### src/rtl/philo_pkg.sv
// Shared types for the philosopher ring: seat state encoding and the ring
// neighbour index helper.
package philo_pkg;

  typedef enum logic [1:0] {
    THINKING = 2'd0,
    READING  = 2'd1,
    EATING   = 2'd2,
    HUNGRY   = 2'd3
  } state_t;

  // Seat index at distance off around a ring of n seats (off in 0..n-1).
  function automatic int nbr(input int i, input int n, input int off);
    return (i + off) % n;
  endfunction

endpackage

### src/rtl/philo_cell.sv
// One philosopher seat: state register, eat pulse, and the optional
// starvation counter (built only when PHILO_STARVE_MON_EN is defined).
module philo_cell
  import philo_pkg::*;
#(
  parameter state_t INIT_ST      = THINKING,
  parameter int     STARVE_LIMIT = 15
) (
  input  logic   clock,
  input  logic   reset,
  input  logic   coin,
  input  state_t left,
  input  state_t right,
  output state_t st,
  output logic   eat_pulse,
  output logic   eat_next,
  output logic   starve
);

  if (STARVE_LIMIT < 1 || STARVE_LIMIT > 255) begin : g_bad_limit
    $error("philo_cell: STARVE_LIMIT out of range 1..255");
  end

  state_t st_d, st_q;
  logic   eat_pulse_q;

  always_comb begin
    st_d = st_q;
    case (st_q)
      READING:  if (left == THINKING) st_d = THINKING;
      THINKING: st_d = !coin ? HUNGRY : (right == READING) ? READING : THINKING;
      EATING:   if (coin) st_d = THINKING;
      HUNGRY:   if (left != EATING && right != HUNGRY && right != EATING) st_d = EATING;
      default:  st_d = st_q;
    endcase
  end

  // Exported so the ring can count meals in the same cycle the pulse shows.
  assign eat_next = (st_q == HUNGRY) && (st_d == EATING);

  always_ff @(posedge clock) begin
    if (reset) begin
      st_q        <= INIT_ST;
      eat_pulse_q <= 1'b0;
    end else begin
      st_q        <= st_d;
      eat_pulse_q <= eat_next;
    end
  end

  assign st        = st_q;
  assign eat_pulse = eat_pulse_q;

`ifdef PHILO_STARVE_MON_EN
  localparam logic [7:0] LIMIT = 8'(STARVE_LIMIT);

  logic [7:0] cnt_d, cnt_q;
  logic       starve_d, starve_q;

  always_comb begin
    cnt_d    = 8'd0;
    if (st_d == HUNGRY) cnt_d = (cnt_q >= LIMIT) ? LIMIT : cnt_q + 8'd1;
    starve_d = (cnt_d == LIMIT);
  end

  always_ff @(posedge clock) begin
    if (reset) begin
      cnt_q    <= 8'd0;
      starve_q <= 1'b0;
    end else begin
      cnt_q    <= cnt_d;
      starve_q <= starve_d;
    end
  end

  assign starve = starve_q;
`else
  assign starve = 1'b0;
`endif

endmodule

### src/rtl/philo_ring.sv
// N-seat philosopher ring with meal accounting and sticky adjacent-eat /
// deadlock flags; per-seat starvation monitor under PHILO_STARVE_MON_EN.
module philo_ring
  import philo_pkg::*;
#(
  parameter int N            = 8,
  parameter int INIT_READER  = 0,
  parameter int STARVE_LIMIT = 15,
  parameter int MW           = 16
) (
  input  logic            clock,
  input  logic            reset,
  input  logic [N-1:0]    coin,
  output logic [2*N-1:0]  st,
  output logic [N-1:0]    eat_pulse,
  output logic [MW-1:0]   meals,
  output logic            adj_eat,
  output logic            deadlock,
  output logic [N-1:0]    starve
);

  if (N < 3 || N > 64) begin : g_bad_n
    $error("philo_ring: N out of range 3..64");
  end

  state_t         seat [N];
  logic [N-1:0]   eat_next;

  for (genvar i = 0; i < N; i++) begin : g_seat
    localparam state_t INIT_ST = (i == INIT_READER) ? READING : THINKING;
    localparam int     L       = nbr(i, N, 1);
    localparam int     R       = nbr(i, N, N - 1);

    philo_cell #(
      .INIT_ST      (INIT_ST),
      .STARVE_LIMIT (STARVE_LIMIT)
    ) u_cell (
      .clock     (clock),
      .reset     (reset),
      .coin      (coin[i]),
      .left      (seat[L]),
      .right     (seat[R]),
      .st        (seat[i]),
      .eat_pulse (eat_pulse[i]),
      .eat_next  (eat_next[i]),
      .starve    (starve[i])
    );

    assign st[2*i+1:2*i] = seat[i];
  end

  localparam logic [MW+6:0] MEAL_MAX = {7'd0, {MW{1'b1}}};

  logic [6:0]    pc;
  logic [MW+6:0] sum;
  logic [MW-1:0] meals_d, meals_q;
  logic          adj_c, dl_c;
  logic          adj_d, adj_q, dl_d, dl_q;

  always_comb begin
    pc    = 7'd0;
    adj_c = 1'b0;
    dl_c  = 1'b1;
    for (int i = 0; i < N; i++) begin
      pc    = pc + 7'(eat_next[i]);
      adj_c = adj_c | (seat[i] == EATING && seat[nbr(i, N, 1)] == EATING);
      dl_c  = dl_c & (seat[i] == HUNGRY);
    end
    sum     = {7'd0, meals_q} + {{MW{1'b0}}, pc};
    meals_d = (sum > MEAL_MAX) ? {MW{1'b1}} : sum[MW-1:0];
    // Flags look at the registered states, so they trail them by a cycle.
    adj_d   = adj_q | adj_c;
    dl_d    = dl_q | dl_c;
  end

  always_ff @(posedge clock) begin
    if (reset) begin
      meals_q <= '0;
      adj_q   <= 1'b0;
      dl_q    <= 1'b0;
    end else begin
      meals_q <= meals_d;
      adj_q   <= adj_d;
      dl_q    <= dl_d;
    end
  end

  assign meals    = meals_q;
  assign adj_eat  = adj_q;
  assign deadlock = dl_q;

endmodule

### config.mk
export PLATFORM = ihp-sg13g2
export DESIGN_NAME = philo_ring
export DESIGN_NICKNAME = d
export VERILOG_FILES = /design/src/rtl/philo_pkg.sv /design/src/rtl/philo_cell.sv /design/src/rtl/philo_ring.sv
export SDC_FILE = /design/constraint.sdc
export NUM_CORES = 1
export LEC_CHECK = 0
export BUFFER_PORTS_ARGS = -buffer_cell sg13g2_buf_2
export CAP_MARGIN = 25
export CORE_UTILIZATION = 55
export CTS_BUF_LIST = sg13g2_buf_16
export DETAILED_ROUTE_END_ITERATION = 6
export HOLD_SLACK_MARGIN = 0.15
export PLACE_DENSITY_LB_ADDON = 0.2
export SETUP_SLACK_MARGIN = 0.3
export SLEW_MARGIN = 20
export SYNTH_ARGS = -nofsm -noshare
export SYNTH_HDL_FRONTEND = slang
export SYNTH_HIERARCHICAL = 1
export SYNTH_SLANG_ARGS = --single-unit
### constraint.sdc
create_clock -name clock -period 3.65 [get_ports clock]
set_input_delay 0.1825 -clock clock [delete_from_list [all_inputs] [get_ports clock]]
set_output_delay 0.1825 -clock clock [all_outputs]
set_load 0.1 [all_outputs]
==> run summary, run 1 <==
Grt total ovfl: 0
Commonest non-fill, non-tap cell in the layout: buf_2
TritonCTS Buffers: 9
Synthesized area: 5170 um^2
DRC viols: 0
Hold WC Path Type: input port to flip-flop
Hold_buf cts: 0
Io pins: 60
Synth Register Bits: 42
Setup CP Type: flip-flop to flip-flop
All-layer global routing usage: 7.94%
Maximum root-to-sink buffer count: 2
IO Port Bufs: 51
Multi-input combinational cell area: 2690 um^2
Most frequent cells in the layout: buf_2 (51), nor2_1 (47), dfrbpq_1 (42), tiehi (42), buf_1 (29)
Hold depth: 2
Layout cell share with drive strength beyond 1: 12.5%
Clk Latency, worst-skew pair: 0.16 ns
Vias in the first global route: 2572
TritonRoute pass-1 iters: 4
Final net count: 486
Sw power: 0.455 mW
Power Dens Cells: 255 nW/um^2
Pwr Total: 1.61 mW
Peak VDD IR: 4.58 mV
Clock network fraction of total power: 32.0%
Initial Utilization: 56.7%
Final GP Congestion: 0.465
Antenna viol nets, final: 0
RSZ-0062 raised after global routing: false
P&R area growth vs syn: 22.5%
Final Hold Fails: 0
Outcome: finished clean
Max-fanout violation count: 0
Hold Slack: 0.213 ns
Setup TNS: 0 ns
Post-Syn Instances: 371
Sw frac: 28.2%
Max Cap Violations: 0
H-tree levels: 3
Netlist cell types: 29
# rows: 25
CTS root buffer: buf_16
Ant. Diodes: 0
Via/cell ratio: 5.61
Avg Cell Area, Syn: 13.9 um^2
Max-slew violations: 0
Initial antenna violation count: 0
DR iter-0 viols: 217
Post-layout util: 69.5%
CTS Sinks: 42
PostCTS Resize Cnt: 0
DP HPWL: 7.77 mm
Reg2Reg Depth: 14
FMAX: 386 MHz
Worst path arrival time: 2.63 ns
Crit path capture type: flip-flop
Syn. warnings: 11
Worst slew margin: 88.4%
Power Internal: 1.16 mW
CP Data Required Time: 3.69 ns
CTS tree: done
Core area: 9120 um^2
WL per Instance: 20.7 um
Final setup skew: 0.00704 ns
First-pass GRT wire length: 15.9 mm
Reg clk slew, reported paths: 0.02 ns
Lkg Pwr: 202 nW
Chip width: 132 um
Largest net degree at the start of global routing: 9
Worst Path Max Fanout: 8
Seq pwr share: 43.0%
Worst Tran Pin Value: 0.290 ns
Min Tclk post-route: 2.59 ns
Layout fillers: 478
Tapcells: 0
Die height: 132 um
Setup repair bufs after CTS: 0
Routed WL: 9.94 mm
Crit share post-route: 70.9%
Die area: 17400 um^2
Comb power frac: 25.0%
Sequential-to-total area share from yosys stat: 39.8%
CP Launch Type: flip-flop
DR vias: 2695
Final setup violation count: 0
Reg area: 2060 um^2
[synth_stat cells]
library cell / number / area (um^2)
a21oi_1: 18 / 163
a21o_1: 16 / 203
or2_1: 9 / 81.6
nor2b_1: 27 / 245
xor2_1: 6 / 87.1
buf_8: 3 / 70.8
buf_1: 14 / 102
and4_1: 1 / 14.5
nor4_1: 2 / 21.8
and2_1: 17 / 154
buf_2: 2 / 18.1
o21ai_1: 13 / 118
or3_1: 1 / 12.7
nor3_1: 14 / 127
a22oi_1: 4 / 43.4
and3_1: 1 / 12.7
tiehi: 9 / 65.3
nand3b_1: 3 / 38.1
nand2_1: 20 / 145
nand3_1: 11 / 99.8
nand4_1: 11 / 120
nor2_1: 47 / 341
xnor2_1: 10 / 145
mux2_1: 6 / 109
inv_1: 21 / 114
dfrbpq_1: 42 / 2060
tielo: 8 / 58.1
a221oi_1: 16 / 232
nand2b_1: 19 / 172
[state kept, by name (all words and copies together), names as in the netlist]
signal	cells
g_seat.u_cell/st	16
meals	16
g_seat.u_cell/eat_pulse	8
adj_eat	1
deadlock	1
[stage by stage]
| step | setup WS [ns] | instance area, um^2 | std cells |
|---|---|---|---|
| 3_3_place_gp | 1.21 | 5890 | 465 |
| 3_5_place_dp | 1.09 | 5890 | 465 |
| 2_1_floorplan | 1.24 | 5410 | 404 |
| 5_1_grt | 0.851 | 6340 | 480 |
| 4_1_cts | 1.08 | 6340 | 480 |
| 6_report | 1.06 | 6340 | 480 |
[worst max-delay path, stage by stage (launching register included)]
cell      delay (ns)
dfrbpq_1        0.21
buf_1           0.15
nand2_1         0.09
nor2_1          0.19
xor2_1          0.20
xor2_1          0.22
mux2_1          0.22
a22oi_1         0.13
nand3_1         0.14
a21oi_1         0.12
a21o_1          0.10
buf_1           0.16
buf_1           0.18
nand4_1         0.18
mux2_1          0.17
[final timing paths]
kind | from | endpoint | slack (ns)
worst max-delay path | g_seat[7].u_cell/st[1]$_SDFF_PP0_ | meals[14]$_SDFF_PP0_ | 1.06
worst min-delay path | reset | g_seat[1].u_cell/st[1]$_SDFF_PP0_ | 0.21
worst max register to register | g_seat[7].u_cell/st[1]$_SDFF_PP0_ | meals[14]$_SDFF_PP0_ | 1.06
worst min register to register | meals[6]$_SDFF_PP0_ | meals[6]$_SDFF_PP0_ | 0.31
[cell type report]
class                   instances  area share, %
clock buffers                   9           6.44
clock inverters                 6          0.515
inverters                      21           1.80
multi-input cells             272           42.4
flip-flops and latches         42           32.5
tie cells                      50           5.73
repair buffers                 80           10.6
[layer usage]
metal | up-vias | GRT usage, % | wire length [um]
Metal2 | 1193 | 21.1 | 5370
Metal5 | - | 0 | 0
Metal4 | 0 | 0 | 282
Metal1 | 1439 | - | -
Metal3 | 63 | 11.8 | 4290
[power groups by stage]
stage	sequential, mW	clock [mW]	combinational (mW)
4_1_cts	0.694	0.523	0.403
6_report	0.694	0.516	0.403
3_5_place_dp	0.698	0	0.401
3_3_place_gp	0.698	0	0.397
2_1_floorplan	0.836	0	0.185
5_1_grt	0.698	0.546	0.431
[logic make-up after synthesis]
family	after synthesis	share of synthesized area (%)
AO/OA/AOI/OAI	67	14.7
AND/OR/NAND/NOR	183	30.7
flip-flops	42	39.8
other	17	2.39
XOR/XNOR	16	4.49
buffers and inverters	40	5.89
multiplexers	6	2.10
Note: power is estimated with default switching activity, not from simulation.
==> inputs of run 2 (changes only) <==
Settings changed: CORE_UTILIZATION 55 to 51.
Clock period 3.65 ns to 2.15 ns, I/O delays scaled along.
==> run 2 against run 1 <==
  * First-iteration DRC count decreased by 16%
  * Hold slack got worse by 0.012 ns
  * Global-route usage about the same
  * Clock power increased by 70%
  * Setup slack got worse by 0.97 ns
  * Via count increased by 3.5%
  * Clock skew decreased by 0.0048 ns
  * Count of clock-buffer cells in the layout unchanged
  * Maximum frequency increased by 26%
==> run summary, run 2 (synthesized netlist as in run 1, its figures left out) <==
Metal4 GRT Util: 0% (unchanged)
RSZ-0062 raised after global routing: true
Worst slew margin: 88.7% (+0.26 points)
Die area: 18400 um^2 (+5.7%)
Reg area: 2080 um^2 (+1.3%)
Max-fanout violation count: 0 (unchanged)
Pwr Total: 2.80 mW (+73%)
Clk Latency, worst-skew pair: 0.16 ns (about the same)
Worst path arrival time: 2.09 ns (-0.54 ns)
Commonest non-fill, non-tap cell in the layout: buf_2
Setup TNS: 0 ns (unchanged)
Reg clk slew, reported paths: 0.02 ns (about the same)
All-layer global routing usage: 7.91% (-0.030 points)
Crit path capture type: flip-flop
DRC viols: 0 (unchanged)
WL per Instance: 20.3 um (-2.0%)
Grt total ovfl: 0 (unchanged)
# rows: 26 (+4.0%)
CTS Sinks: 42 (unchanged)
H-tree levels: 3 (unchanged)
Final GP Congestion: 0.476 (+2.5%)
P&R area growth vs syn: 29.2%
Die height: 136 um (+2.8%)
Via/cell ratio: 5.43 (-3.2%)
Maximum root-to-sink buffer count: 2 (unchanged)
Antenna viol nets, final: 0 (unchanged)
GR Layer Usage Metal2: 20.6% (-0.54 points)
Chip width: 136 um (+2.8%)
CTS tree: done
Critical Path Source: g_seat[5].u_cell/st[0]$_SDFF_PP0_
Worst Tran Pin Value: 0.283 ns (-0.00662 ns)
Max Cap Violations: 0 (unchanged)
Peak VDD IR: 6.81 mV (+49%)
Final setup skew: 0.00219 ns (-0.00485 ns)
Core area: 9860 um^2 (+8.1%)
Metal3 Use GR: 12.0% (+0.21 points)
Power Dens Cells: 419 nW/um^2 (+64%)
Hold WC Path Type: input port to flip-flop
Initial Utilization: 52.5% (-4.3 points)
Multi-input combinational cell area: 2720 um^2 (+1.2%)
Largest net degree at the start of global routing: 9 (unchanged)
Most Used Layer, Global Route: Metal2
CTS root buffer: buf_16
IO Port Bufs: 51 (unchanged)
DP HPWL: 7.79 mm (+0.21%)
Most frequent cells in the layout: buf_2 (58), buf_1 (51), nor2_1 (44), tiehi (42)
Final Hold Fails: 0 (unchanged)
Initial antenna violation count: 0 (unchanged)
Layout cell share with drive strength beyond 1: 18.5% (+6.0 points)
TritonCTS Buffers: 9 (unchanged)
Crit share post-route: 95.9% (+25 points)
Lkg Pwr: 227 nW (+12%)
Worst Path Max Fanout: 5 (-3)
Layout fillers: 542 (+13%)
Min Tclk post-route: 2.06 ns (-0.527 ns)
Io pins: 60 (unchanged)
DR vias: 2788 (+3.5%)
Ant. Diodes: 0 (unchanged)
CP Data Required Time: 2.18 ns (-1.51 ns)
Final net count: 518 (+6.6%)
Outcome: finished clean
TritonRoute pass-1 iters: 4 (unchanged)
Max-slew violations: 0 (unchanged)
CP Launch Type: flip-flop
Tapcells: 0 (unchanged)
Routed WL: 10.4 mm (+4.7%)
First-pass GRT wire length: 16.9 mm (+6.7%)
FMAX: 485 MHz (+26%)
Min-Delay Startpoint: coin[5]
Vias in the first global route: 2828 (+10%)
R2R Path Start: g_seat[5].u_cell/st[0]$_SDFF_PP0_
DR iter-0 viols: 183 (-16%)
Final setup violation count: 0 (unchanged)
Setup CP Type: flip-flop to flip-flop
-- run 2: cell count changes in the layout (fill, tap and decap cells not counted), moves of 3 or more --
cell	change
buf_2	+7
buf_1	+22
nor2_2	+3
a21oi_2	+3
dfrbpq_2	+15
dfrbpq_1	-15
nor2_1	-3
a21oi_1	-3
-- run 2: layout make-up --
class | instances | share of cell area (%)
tie cells | 50 | 5.43
repair buffers | 112 | 14.2
inverters | 21 | 1.76
multi-input cells | 272 | 40.7
flip-flops and latches | 42 | 31.2
clock inverters | 7 | 0.570
clock buffers | 9 | 6.11
-- run 2: worst paths after layout --
| check | to | slack (ns) | cells after the start |
|---|---|---|---|
| worst max register to register | meals[3]$_SDFF_PP0_ | 0.09 | 15 |
| worst min register to register | deadlock$_SDFF_PP0_ | 0.30 | 2 |
| worst max-delay path | meals[3]$_SDFF_PP0_ | 0.09 | 15 |
| worst min-delay path | g_seat[5].u_cell/st[1]$_SDFF_PP0_ | 0.20 | 3 |
-- run 2: repair_timing --
action | CTS | global route
gates cloned | 0 | 0
hold endpoints to repair | 3 | 0
gates resized for setup | 11 | 3
endpoints found under the setup margin | 16 | 16
setup buffers | 23 | 3
hold buffers | 1 | 0
pin swaps | 19 | 8
-- run 2: where the power goes --
part,switching [mW],internal (mW)
Sequential,0.0419,1.15
Combinational,0.490,0.234
Clock,0.261,0.618
-- run 2: critical path, stage by stage (launching register included) --
cell and delay (ns):
dfrbpq_2 0.19, inv_2 0.03, a21o_1 0.13, nor2_2 0.10
xor2_1 0.18, xor2_1 0.18, buf_2 0.12, mux2_1 0.16
a22oi_1 0.10, and2_2 0.15, nand3_1 0.11, a21o_2 0.20
buf_8 0.09, nand3_1 0.05, buf_4 0.11, a21oi_1 0.06
-- run 2: metal layers --
metal	wire length, um	part of all wire [%]
Metal4	226	2.2
Metal5	0	0
Metal3	4320	41
Metal2	5860	56
-- run 2: metrics by stage --
step / worst slack [ns] / area [um^2] / std cells / hold slack [ns] / util (%)
after global placement: 0.0462 / 5970 / 470 / 0.295 / 60.6
final: 0.0884 / 6680 / 513 / 0.202 / 67.8
after global routing: -0.0811 / 6680 / 513 / 0.197 / 67.8
after detailed placement: -0.0440 / 5970 / 470 / 0.294 / 60.6
after floorplan: 0.0176 / 5450 / 404 / 0.160 / -
after CTS: 0.156 / 6640 / 510 / 0.183 / 67.4
==> inputs of run 3 (changes only) <==
Settings changed: ABC_AREA set to 1, CORE_UTILIZATION 51 to 50, CTS_CLUSTER_SIZE set to 6, SLEW_MARGIN 20 to unset.
==> run 3 against run 2 <==
  * The run now ends with setup timing unresolved
  * Critical path depth grew 18
  * Core utilization grew 5.2 points
  * Clock skew hardly changed
  * Setup slack got worse by 0.59 ns
  * Total power down 1.3%
  * Cell count up 5.7%
  * Sequential cell count is the same
==> run summary, run 3 <==
Reg2Reg Depth: 33 (+18)
Commonest non-fill, non-tap cell in the layout: buf_1
XOR/XNOR share of the synthesized area: 4.56% (+0.073 points)
Chip width: 133 um (-2.2%)
R2R Path End: meals[2]$_SDFF_PP0_
Crit-path slowest cell: dfrbpq_2
Layout cell share with drive strength beyond 1: 25.3% (+6.8 points)
Max Cap Violations: 0 (unchanged)
Syn. warnings: 11 (unchanged)
Final Hold Fails: 0 (unchanged)
TritonRoute pass-1 iters: 4 (unchanged)
Initial antenna violation count: 0 (unchanged)
Grt total ovfl: 0 (unchanged)
Tapcells: 0 (unchanged)
Largest net degree at the start of global routing: 9 (unchanged)
Vias in the first global route: 2635 (-6.8%)
IO Port Bufs: 51 (unchanged)
Final net count: 547 (+5.6%)
Synth Register Bits: 42 (unchanged)
Initial Utilization: 52.1% (-0.39 points)
Post-place setup slack: -0.361 ns (-0.317 ns)
Outcome: finished, violations left
Netlist cell types: 28 (-3.4%)
Commonest cells in the synthesized netlist: inv_1 (54), dfrbpq_1 (42), nand2_1 (42)
Core area: 9160 um^2 (-7.1%)
Clk Latency, worst-skew pair: 0.16 ns (about the same)
Final GP Congestion: 0.510 (+7.2%)
Max-slew violations: 0 (unchanged)
TritonCTS Buffers: 9 (unchanged)
CTS root buffer: buf_16
Metal3 Use GR: 12.2% (+0.17 points)
Post-route cell area: 6690 um^2 (about the same)
Multi-input combinational cell area: 2130 um^2 (-22%)
CTS Sinks: 42 (unchanged)
P&R area growth vs syn: 40.2%
Crit path capture type: flip-flop
Most frequent cells in the layout: buf_1 (98), inv_1 (59), buf_2 (54), tiehi (42), nand2_1 (38)
Post-layout util: 73.0% (+5.2 points)
Hold endpoint: g_seat[7].u_cell/st[1]$_SDFF_PP0_
CTS tree: done
Worst Path Max Fanout: 3 (-2)
Die area: 17600 um^2 (-4.4%)
All-layer global routing usage: 7.91% (about the same)
Hold WC Path Type: input port to flip-flop
Post-Syn Instances: 348 (-6.2%)
Crit share post-route: 123% (+28 points)
Sequential-to-total area share from yosys stat: 43.1% (+3.3 points)
Min-Delay Startpoint: coin[7]
Worst slew margin: 91.3% (+2.6 points)
Reg clk slew, reported paths: 0.02 ns (about the same)
H-tree levels: 3 (unchanged)
# rows: 25 (-3.8%)
Share of Yosys cell area claimed by the top area cell type: 43.1% (+3.3 points)
Area leader, netlist: dfrbpq_1
Simple-Gate Fraction of Synth Area: 29.5% (-1.2 points)
R2R Path Start: g_seat[1].u_cell/st[0]$_SDFF_PP0_
Routed WL: 9.50 mm (-8.6%)
Hold Slack: 0.186 ns (-0.0157 ns)
Most Used Layer, Global Route: Metal2
Reg area: 2080 um^2 (-0.35%)
Max-fanout violation count: 0 (unchanged)
First-pass GRT wire length: 15.7 mm (-7.3%)
Max incr delay on CP: 0.19 ns (about the same)
Final setup skew: 0.00259 ns (+0.000400 ns)
Mux contribution to synthesized area: 0% (-2.1 points)
Ant. Diodes: 0 (unchanged)
DR iter-0 viols: 145 (-21%)
Min Tclk post-route: 2.65 ns (+0.593 ns)
Worst Tran Pin Value: 0.219 ns (-0.0642 ns)
Setup TNS: -6.57 ns (-6.57 ns)
Avg Cell Area, Syn: 13.7 um^2 (-1.7%)
Peak VDD IR: 3.93 mV (-42%)
Pwr Total: 2.76 mW (-1.3%)
Hold depth: 4 (+1)
Power Dens Cells: 413 nW/um^2 (-1.4%)
RSZ-0062 raised after global routing: true
DR vias: 2575 (-7.6%)
Die height: 133 um (-2.2%)
Main combinational cell family by area after synthesis: simple AND/OR/NAND/NOR gates
Primary FF master, synth: dfrbpq_1
Final setup margin: -0.504 ns (-0.593 ns)
Worst path arrival time: 2.69 ns (+0.60 ns)
Top post-synthesis cells by area: dfrbpq_1 (43%), nand2_1 (6.4%), inv_1 (6.2%), a21oi_2 (5.8%), nand3_1 (4.8%)
Layout fillers: 465 (-14%)
Final setup violation count: 16 (+16)
Synthesized area: 4770 um^2 (-7.8%)
CP Launch Type: flip-flop
Placed insts: 504 (+7.2%)
DRC viols: 0 (unchanged)
Metal4 GRT Util: 0.0268% (+0.027 points)
Failing checks: setup timing
Lkg Pwr: 192 nW (-15%)
Placed cell area: 6030 um^2 (+0.97%)
Post-synthesis compound-gate area fraction: 9.92% (-4.8 points)
CP Data Required Time: 2.19 ns (about the same)
WL per Instance: 17.5 um (-14%)
Via/cell ratio: 4.75 (-13%)
Io pins: 60 (unchanged)
Setup CP Type: flip-flop to flip-flop
Post-Layout Cell Count: 542 (+5.7%)
GR Layer Usage Metal2: 20.4% (-0.20 points)
R2r setup slk: -0.50 ns (-0.59 ns)
FMAX: 377 MHz (-22%)
Most used cell, CP: buf_1
Maximum root-to-sink buffer count: 2 (unchanged)
Dominant cell by count in the synthesized netlist: inv_1
DP HPWL: 7.34 mm (-5.7%)
Antenna viol nets, final: 0 (unchanged)
## run 3: cell count changes after synthesis, moves of 10 or more
cell	before	now
and2_1	17	2
inv_1	21	54
a21o_1	16	0
nand2b_1	19	4
nor3_1	14	24
a221oi_1	16	0
a21oi_2	0	19
a21oi_1	18	8
nor2_1	47	23
nand2_1	20	42
nand3_1	11	25
nor2b_1	27	11
## run 3: cell families (layout without fill, tap and decap cells)
family,count (synthesis),after routing
XOR/XNOR,15,15
AO/OA/AOI/OAI,40,40
flip-flops,42,42
other,17,50
AND/OR/NAND/NOR,158,158
buffers and inverters,76,237
## run 3: power by group
part | internal (mW) | switching, mW
Clock | 0.618 | 0.269
Sequential | 1.15 | 0.0286
Combinational | 0.208 | 0.493
## run 3: worst max-delay path by stage
stage / endpoint / slack, ns / start
2_1_floorplan: meals[10]$_SDFF_PP0_ / -0.62 / g_seat[1].u_cell/st[0]$_SDFF_PP0_
3_3_place_gp: meals[15]$_SDFF_PP0_ / -0.21 / g_seat[1].u_cell/st[1]$_SDFF_PP0_
3_5_place_dp: meals[14]$_SDFF_PP0_ / -0.36 / g_seat[1].u_cell/st[0]$_SDFF_PP0_
4_1_cts: meals[2]$_SDFF_PP0_ / -0.33 / g_seat[1].u_cell/st[1]$_SDFF_PP0_
5_1_grt: meals[2]$_SDFF_PP0_ / -0.72 / g_seat[1].u_cell/st[1]$_SDFF_PP0_
6_report: meals[2]$_SDFF_PP0_ / -0.50 / g_seat[1].u_cell/st[0]$_SDFF_PP0_
## run 3: cell type report
class                           instances  area share (%)
Inverter                               65            6.13
Tie cell                               50            5.43
Timing Repair Buffer                  156            18.9
Multi-Input combinational cell        213            31.8
Clock inverter                          7           0.570
Clock buffer                            9            6.10
Sequential cell                        42            31.1
## run 3: routing by layer
| metal | wire length (um) | share of wire, % |
|---|---|---|
| Metal2 | 5350 | 56 |
| Metal3 | 3980 | 42 |
| Metal4 | 173 | 1.8 |
| Metal5 | 0 | 0 |
## run 3: timing repair
| item | 4_1_cts | 5_1_grt |
|---|---|---|
| setup buffers | 18 | 2 |
| resized for setup | 8 | 2 |
| pin swaps | 12 | 10 |
| hold endpoints to repair | 4 | 0 |
| gates cloned | 0 | 0 |
| endpoints found under the setup margin | 16 | 16 |
| hold buffers | 2 | 0 |
## run 3: worst max-delay path: cells and delay by family (launching register included)
kind                   cells  cell delay (ns)
AND/OR/NAND/NOR           12             0.95
XOR/XNOR                   1             0.09
flip-flops                 1             0.19
AO/OA/AOI/OAI              3             0.23
buffers and inverters     17             1.08
